===== src/rtl/control_pkg.sv =====
// rtl/control_pkg.sv - shared branch condition codes, FSM states and predictor reset value
package control_pkg;

  localparam logic [2:0] BR_EQ  = 3'b000;
  localparam logic [2:0] BR_NE  = 3'b001;
  localparam logic [2:0] BR_LT  = 3'b100;
  localparam logic [2:0] BR_GE  = 3'b101;
  localparam logic [2:0] BR_LTU = 3'b110;
  localparam logic [2:0] BR_GEU = 3'b111;

  typedef enum logic [1:0] {
    IDLE     = 2'd0,
    REDIRECT = 2'd1,
    FLUSH    = 2'd2
  } brctrl_state_e;

  // Weakly not-taken
  localparam logic [1:0] BHT_RESET = 2'b01;

endpackage


===== src/rtl/brcmp.sv =====
// rtl/brcmp.sv - conditional branch comparator, funct3-encoded
module brcmp
  import control_pkg::*;
(
  input  logic [2:0]  funct3,
  input  logic [31:0] rs1,
  input  logic [31:0] rs2,
  output logic        taken
);

  always_comb begin
    taken = 1'b0;
    case (funct3)
      BR_EQ:   taken = (rs1 == rs2);
      BR_NE:   taken = (rs1 != rs2);
      BR_LT:   taken = ($signed(rs1) < $signed(rs2));
      BR_GE:   taken = ($signed(rs1) >= $signed(rs2));
      BR_LTU:  taken = (rs1 < rs2);
      BR_GEU:  taken = (rs1 >= rs2);
      default: taken = 1'b0;
    endcase
  end

endmodule


===== src/rtl/branch_ctrl.sv =====
// rtl/branch_ctrl.sv - branch resolution, redirect/flush FSM, statistics and optional BHT (BRCTRL_BHT_EN)
module branch_ctrl
  import control_pkg::*;
#(
  parameter int FLUSH_CYCLES = 2,
  parameter int BHT_ENTRIES  = 16
) (
  input  logic        clk,
  input  logic        rst_n,
  input  logic        ex_valid,
  input  logic        ex_is_branch,
  input  logic [2:0]  ex_funct3,
  input  logic [31:0] ex_rs1,
  input  logic [31:0] ex_rs2,
  input  logic [31:0] ex_pc,
  input  logic [31:0] ex_imm,
  input  logic        ex_pred_taken,
  input  logic        stall,
  input  logic [31:0] if_pc,
  output logic        pred_taken,
  output logic        redirect_valid,
  output logic [31:0] redirect_pc,
  output logic        flush_if,
  output logic        flush_id,
  output logic        busy,
  output logic [31:0] cnt_branches,
  output logic [31:0] cnt_mispredicts
);

  localparam int IDX_W = $clog2(BHT_ENTRIES);

  brctrl_state_e state, state_next;
  logic [2:0]    flush_cnt;
  logic          taken, predicted, resolve, mispredict;

  brcmp u_brcmp (
    .funct3 (ex_funct3),
    .rs1    (ex_rs1),
    .rs2    (ex_rs2),
    .taken  (taken)
  );

  // Branches seen during a redirect/flush are squashed, so only IDLE resolves
  assign resolve    = ex_valid & ex_is_branch & ~stall & (state == IDLE);
  assign mispredict = resolve & (taken ^ predicted);

  always_comb begin
    state_next = state;
    busy       = 1'b0;
    flush_if   = 1'b0;
    flush_id   = 1'b0;
    case (state)
      IDLE:     if (mispredict) state_next = REDIRECT;
      REDIRECT: state_next = FLUSH;
      FLUSH:    if (flush_cnt == 3'(FLUSH_CYCLES - 1)) state_next = IDLE;
      default:  state_next = IDLE;
    endcase
    if (state != IDLE) begin
      busy     = 1'b1;
      flush_if = 1'b1;
      flush_id = 1'b1;
    end
  end

  always_ff @(posedge clk or negedge rst_n) begin
    if (!rst_n) begin
      state           <= IDLE;
      flush_cnt       <= 3'd0;
      redirect_valid  <= 1'b0;
      redirect_pc     <= 32'd0;
      cnt_branches    <= 32'd0;
      cnt_mispredicts <= 32'd0;
    end else begin
      state          <= state_next;
      flush_cnt      <= (state == FLUSH) ? flush_cnt + 3'd1 : 3'd0;
      redirect_valid <= mispredict;
      if (mispredict)
        redirect_pc <= taken ? ex_pc + ex_imm : ex_pc + 32'd4;
      if (resolve)
        cnt_branches <= cnt_branches + 32'd1;
      if (mispredict)
        cnt_mispredicts <= cnt_mispredicts + 32'd1;
    end
  end

`ifdef BRCTRL_BHT_EN
  logic [1:0] bht [BHT_ENTRIES];
  logic [IDX_W-1:0] upd_idx;
  logic unused_bht;

  assign upd_idx    = ex_pc[IDX_W+1:2];
  assign pred_taken = bht[if_pc[IDX_W+1:2]][1];
  assign predicted  = ex_pred_taken;
  assign unused_bht = ^{if_pc[31:IDX_W+2], if_pc[1:0]};

  always_ff @(posedge clk or negedge rst_n) begin
    if (!rst_n) begin
      for (int i = 0; i < BHT_ENTRIES; i++) bht[i] <= BHT_RESET;
    end else if (resolve) begin
      if (taken && bht[upd_idx] != 2'b11)
        bht[upd_idx] <= bht[upd_idx] + 2'b01;
      else if (!taken && bht[upd_idx] != 2'b00)
        bht[upd_idx] <= bht[upd_idx] - 2'b01;
    end
  end
`else
  logic [31:0] unused_static;

  assign pred_taken    = 1'b0;
  assign predicted     = 1'b0;
  assign unused_static = {if_pc[31:1], ex_pred_taken} ^ 32'(IDX_W);
`endif

endmodule


===== config.mk =====
export PLATFORM = ihp-sg13g2
export DESIGN_NAME = branch_ctrl
export DESIGN_NICKNAME = d
export VERILOG_FILES = /design/src/rtl/control_pkg.sv /design/src/rtl/brcmp.sv /design/src/rtl/branch_ctrl.sv
export SDC_FILE = /design/constraint.sdc
export NUM_CORES = 1
export LEC_CHECK = 0
export BUFFER_PORTS_ARGS = -buffer_cell sg13g2_buf_4
export CAP_MARGIN = 20
export CORE_MARGIN = 25
export CORE_UTILIZATION = 57
export DETAILED_ROUTE_END_ITERATION = 12
export PLACE_DENSITY = 0.89
export SLEW_MARGIN = 20
export SYNTH_ARGS = -nofsm -noshare
export SYNTH_HDL_FRONTEND = slang
export SYNTH_SLANG_ARGS = --single-unit

===== constraint.sdc =====
create_clock -name clk -period 7.5 [get_ports clk]
set_input_delay 1.5 -clock clk [delete_from_list [all_inputs] [get_ports clk]]
set_output_delay 1.5 -clock clk [all_outputs]
set_load 0.005 [all_outputs]

### Word-level counts from Yosys, hierarchy flattened

Index checks and enable logic that the tools add are counted.

* $add $sub $neg: 5
* div/mod/pow operators: 0
* multipliers: 0
* shift-type cells: 0
* eq/ne operators: 12
* multiplexer cells: 7
* reduce and logical (&&, ||, !) cells: 4
* $lt $le $gt $ge: 4
* bitwise gates (word level): 5

Operators by type and width (count)
* 32-bit by 1-bit adder with 32-bit output, second input constant: 2
* 32-bit >= comparator: 2
* 32-bit less-than comparator: 2
* 32-bit by 3-bit adder with 32-bit output, second input constant: 1
* 32-bit adder: 1
* 32-bit == test: 1
* 32-bit 2-to-1 mux: 1
* 32-bit != test: 1
* 3-bit == test, second input constant: 4
* 3-bit by 1-bit == test with 1-bit output, second input constant: 2
* 1-bit one-hot mux with 6 select lines: 1
* 2-bit one-hot mux with 3 select lines: 1
* 1-bit bitwise AND: 4
* 2-bit 2-to-1 mux: 2
* 2-bit != test, second input constant: 2
* 3-bit by 1-bit adder with 3-bit output, second input constant: 1
* 3-bit logical NOT: 1
* 3-bit 2-to-1 mux: 1
* 2-bit by 1-bit == test with 1-bit output, second input constant: 1
* 2-bit == test, second input constant: 1
* 2-bit logical NOT: 1
* 2-bit AND reduction: 1
* 2-bit nonzero test: 1
* 1-bit 2-to-1 mux: 1
* 1-bit inverter: 1

* bits in latches: 0
* bits in writable memories: 0
* flip-flop bits (word level): 102
* bits of input ports: 169
* logic and storage cells: 43
* memories kept: 0
* bits in read-only memories: 0
* output and inout bits: 101

### Logic depth before layout (Yosys ltp)

* depth after elaboration: 6
* depth in mapped cells: 19

### Modules after synthesis

A second synthesis with hierarchy kept.

* cells, all modules: 833
* area total of the unflattened synthesis: 12450.2 sq um

Modules (own cells, without submodules)
* branch_ctrl: sequential area each 4996.9 sq um, instances 1, cells an instance 620, area an instance 10365.5 sq um
* brcmp: sequential area each 0.0 sq um, instances 1, cells an instance 213, area an instance 2084.7 sq um

### Worst setup path after synthesis

OpenSTA, ideal clock, no wires.

* kind: input to register
* from: input ex_is_branch
* to: register cnt_branches[31]
* data required time: 7.378 ns
* setup time: 0.122 ns
* buffers on the path: 6
* arrival time: 3.776 ns
* path slack: 3.602 ns
* stages on the path: 19
* cell sequence: nand2_1 nor4_2 nand4_1 nor2_2 and4_1 buf_2 and4_1 buf_2 and4_1 buf_2 and4_1 and2_2 buf_8 and3_2 buf_8 and3_1 buf_8 nand4_1 xnor2_1

* word-level cells in the longest chain between the ends: 3

RTL lines
* start, declared: RTL line branch_ctrl.sv:11 `input logic ex_is_branch,`
* 1-bit bitwise AND (3 in series): RTL line branch_ctrl.sv:44 `assign resolve = ex_valid & ex_is_branch & ~stall & (state == IDLE);`
* end signal, assigned: RTL line branch_ctrl.sv:80 `cnt_branches <= cnt_branches + 32'd1;`
* end, declared: RTL line branch_ctrl.sv:26 `output logic [31:0] cnt_branches,`

Every way passes these cells.
A chain may end at the register's enable or synchronous reset.

### Final worst setup path

* from: input ex_rs1[26]
* to: register redirect_pc[25]

* word-level cells in the longest chain between the ends: 3
* elaborated cells on any way between the ends: 9
* classes of those cells: 4 x order compare; 2 x eq/ne; 2 x mux; 1 x bitwise

RTL lines
* start, declared: RTL line branch_ctrl.sv:13 `input logic [31:0] ex_rs1,`
* 32-bit >= comparator (tied with other cells): RTL line brcmp.sv:19 `BR_GEU: taken = (rs1 >= rs2);`
* 1-bit one-hot mux with 6 select lines (*): RTL line brcmp.sv:13 `case (funct3)`
* 32-bit 2-to-1 mux or 1-bit bitwise AND (tied branches): RTL line branch_ctrl.sv:78, branch_ctrl.sv:45
* end signal, assigned: RTL line branch_ctrl.sv:78 `redirect_pc <= taken ? ex_pc + ex_imm : ex_pc + 32'd4;`
* end, declared: RTL line branch_ctrl.sv:22 `output logic [31:0] redirect_pc,`

Every way passes the cells marked *; elsewhere a longest branch is shown, timed or not.

==> load_flow_metrics.sql <==
INSERT INTO impl_metrics (metric_group, metric, value, unit) VALUES
('critical_path', 'worst-endpoint-arrival', '4.25', 'ns'),
('logic_synthesis', 'yosysWarningCount', '1', ''),
('finish', 'antennaDiodeCount', '0', ''),
('clock_tree', 'cts_resized', '0', ''),
('logic_synthesis', 'synth_simple_gate_area_share', '25.9', '%'),
('grt', 'grt_max_degree', '17', ''),
('critical_path', 'ff2ff_path_depth', '13', ''),
('logic_synthesis', 'most_repeated_cell_in_the_gate_level_netlist_after_synthesis', 'dfrbpq_1', ''),
('power', 'clock_power_share', '26.7', '%'),
('power', 'p_int', '1.43', 'mW'),
('timing', 'final_hold_viol_count', '0', ''),
('power', 'switching_part_of_the_total_power', '20.6', '%'),
('logic_synthesis', 'synth.top_cells.by_count', 'dfrbpq_1, xnor2_1, nor2_1, nand2_1, a21oi_1', ''),
('timing', 'fanout_violations', '1', ''),
('clock_tree', 'numCtsBuffers', '17', ''),
('logic_synthesis', 'postSynthRegisterBits', '102', ''),
('timing', 'rsz0062_at_grt', 'no', ''),
('worst_hold_path', 'hp-class', 'flip-flop to flip-flop', ''),
('drt', 'drt_iter0_markers', '418', ''),
('clock_tree', 'insertion_delay', '0.30', 'ns'),
('drt', 'ant_nets', '0', ''),
('grt', 'grt-ovfl-total', '0', ''),
('drt', 'detail_route.drc_violations', '0', ''),
('outcome', 'outcome', 'finished with violations', ''),
('power', 'power_frac_comb', '21.8', '%'),
('drt', 'dr_vias', '6697', ''),
('floorplanning', 'dieHeight', '200', 'um'),
('clock_tree', 'clock_sink_count', '102', ''),
('critical_path', 'crit_start', 'ex_rs1[26]', ''),
('critical_path', 'end_kind', 'flip-flop', ''),
('clock_tree', 'clk_root_buffer_cell', 'buf_8', ''),
('logic_synthesis', 'synth_area_per_cell', '15.0', 'um2'),
('logic_synthesis', 'synth_sequential_area_ratio', '39.2', '%'),
('logic_synthesis', 'synth_top_cell_by_area', 'dfrbpq_1', ''),
('timing', 'maxClockFrequency', '246', 'MHz'),
('timing', 'final_min_period_over_clock_period', '54.3', '%'),
('critical_path', 'ff_to_ff_setup_slack', '4.57', 'ns'),
('grt', 'grt_pass1_vias', '6795', ''),
('finish', 'fillCellCount', '898', ''),
('timing', 'slew_violations', '0', ''),
('floorplanning', 'die_w', '200', 'um'),
('timing', 'setup-violations-final', '0', ''),
('critical_path', 'crit_path_start_kind', 'input port', ''),
('critical_path', 'cp-endpoint', 'redirect_pc[25]$_DFFE_PN0P_', ''),
('finish', 'num-nets-final', '1262', ''),
('logic_synthesis', 'main_combinational_cell_family_by_area_after_synthesis', 'simple AND/OR/NAND/NOR gates', ''),
('logic_synthesis', 'post_synthesis_xor_xnor_area_fraction', '16.2', '%'),
('critical_path', 'timing.critical_path.required', '7.68', 'ns'),
('drt', 'drt_first_pass_iters', '5', ''),
('critical_path', 'reg2reg_from', 'state[0]$_DFFE_PN0P_', ''),
('floorplanning', 'num_tap_cells', '0', ''),
('clock_tree', 'cts_buffer_depth', '2', ''),
('critical_path', 'worst-path-max-fanout', '8', ''),
('power', 'power.total', '1.80', 'mW'),
('placement', 'detailedPlacementHpwl', '26.3', 'mm'),
('clock_tree', 'path_clk_slew', '0.03', 'ns'),
('timing', 'timing.max_slew.rel_slack', '80.7', '%'),
('drt', 'post_drt_via_cell_ratio', '6.08', ''),
('timing', 'period_needed', '4.07', 'ns'),
('critical_path', 'crit_type', 'input port to flip-flop', ''),
('outcome', 'violations', 'fanout limit', ''),
('placement', 'place.port_buffers', '235', ''),
('critical_path', 'worstReg2RegEnd', 'cnt_branches[31]$_DFFE_PN0P_', ''),
('logic_synthesis', 'synth_compound_area_share', '10.7', '%'),
('grt', 'number_of_antenna_violations_at_the_first_check_in_global_routing', '0', ''),
('timing', 'tightest_slew', '0.483', 'ns'),
('logic_synthesis', 'synth_top_cell_area_share', '39.2', '%'),
('grt', 'wire_length_of_the_first_global_routing_pass', '47.6', 'mm'),
('power', 'power_frac_seq', '51.5', '%'),
('logic_synthesis', 'synth_area', '12700', 'um2'),
('floorplanning', 'core_area', '21900', 'um2');
## area by class of cell
| class | count | area, um2 | area share [%] |
|---|---|---|---|
| Clock buffer | 17 | 749 | 4.45 |
| Sequential cell | 102 | 5000 | 29.7 |
| Timing Repair Buffer | 263 | 3610 | 21.5 |
| Multi-Input combinational cell | 661 | 7170 | 42.5 |
| Tie cell | 1 | 7.26 | 0.0431 |
| Inverter | 47 | 256 | 1.52 |
| Clock inverter | 10 | 54.4 | 0.323 |
## cell usage in the layout, fill, tap and decap left out, types with 10 or more instances in the layout
cell,Yosys,routed
dfrbpq_1,102,102
or2_1,12,12
buf_4,0,235
and2_1,20,20
nand2b_1,40,40
xnor2_1,99,99
and4_1,15,15
nor2_1,69,69
nand4_1,27,27
nor2b_1,20,20
nor3_1,21,21
nand3_1,35,35
and3_1,10,10
a221oi_1,17,17
inv_1,47,57
nand2_1,65,65
buf_16,0,16
xor2_1,43,43
a21o_1,17,17
buf_1,31,28
a21oi_1,48,48
mux2_1,24,24
o21ai_1,43,43
nor4_1,14,14
## metrics by stage
step	utilization, %	area [um2]	std cells
after global placement	73.1	16000	1074
final	76.8	16800	1101
after global routing	76.8	16800	1101
after detailed placement	73.1	16000	1074
after CTS	76.8	16800	1101
after floorplan	-	12700	848
## critical path, stage by stage
cell and delay [ns]:
buf_4 0.07, nand2b_1 0.10, nand3_1 0.11, nor4_1 0.18, nand4_1 0.17, nor2_1 0.17
nand2_1 0.12, a21o_1 0.15, o21ai_1 0.10, and4_1 0.19, a221oi_1 0.16, a21oi_1 0.32
buf_1 0.25, buf_1 0.19, buf_1 0.24, mux2_1 0.21
## how the worst min path moves through the flow
| stage | startpoint | endpoint | cells past startpoint |
|---|---|---|---|
| final | cnt_mispredicts[31]$_DFFE_PN0P_ | cnt_mispredicts[31]$_DFFE_PN0P_ | 1 |
| after detailed placement | cnt_branches[31]$_DFFE_PN0P_ | cnt_branches[31]$_DFFE_PN0P_ | 1 |
| after floorplan | cnt_mispredicts[31]$_DFFE_PN0P_ | cnt_mispredicts[31]$_DFFE_PN0P_ | 1 |
| after global routing | cnt_mispredicts[31]$_DFFE_PN0P_ | cnt_mispredicts[31]$_DFFE_PN0P_ | 1 |
| after global placement | cnt_mispredicts[31]$_DFFE_PN0P_ | cnt_mispredicts[31]$_DFFE_PN0P_ | 1 |
| after CTS | cnt_mispredicts[31]$_DFFE_PN0P_ | cnt_mispredicts[31]$_DFFE_PN0P_ | 1 |
## state kept, by name, summed over array words and instances, names as in the netlist
name / count
redirect_valid: 1
cnt_mispredicts: 32
state: 2
cnt_branches: 32
redirect_pc: 32
flush_cnt: 3
## power groups by stage
stage	clock network, mW	registers, mW	logic, mW
floorplan	0	0.920	0.161
global placement	0	0.931	0.384
detailed placement	0	0.933	0.393
CTS	0.487	0.930	0.397
global route	0.506	0.939	0.427
finish	0.481	0.928	0.394
## logic make-up (layout without fill, tap and decap cells)
family / count (synthesis) / after routing
flip-flops: 102 / 102
AO/OA/AOI/OAI: 132 / 132
multiplexers: 24 / 24
XOR/XNOR: 142 / 142
buffers and inverters: 84 / 337
AND/OR/NAND/NOR: 363 / 363
other: 1 / 1
## layer usage
metal | share of wire [%] | GRT usage [%] | vias to the layer above | wire length (um)
Metal4 | 3.6 | 0.618 | 0 | 1160
Metal1 | - | - | 3486 | -
Metal5 | 0 | 0 | - | 0
Metal3 | 44 | 16.5 | 174 | 13900
Metal2 | 53 | 26.6 | 3037 | 16800
(Power assumes the default switching activity.)
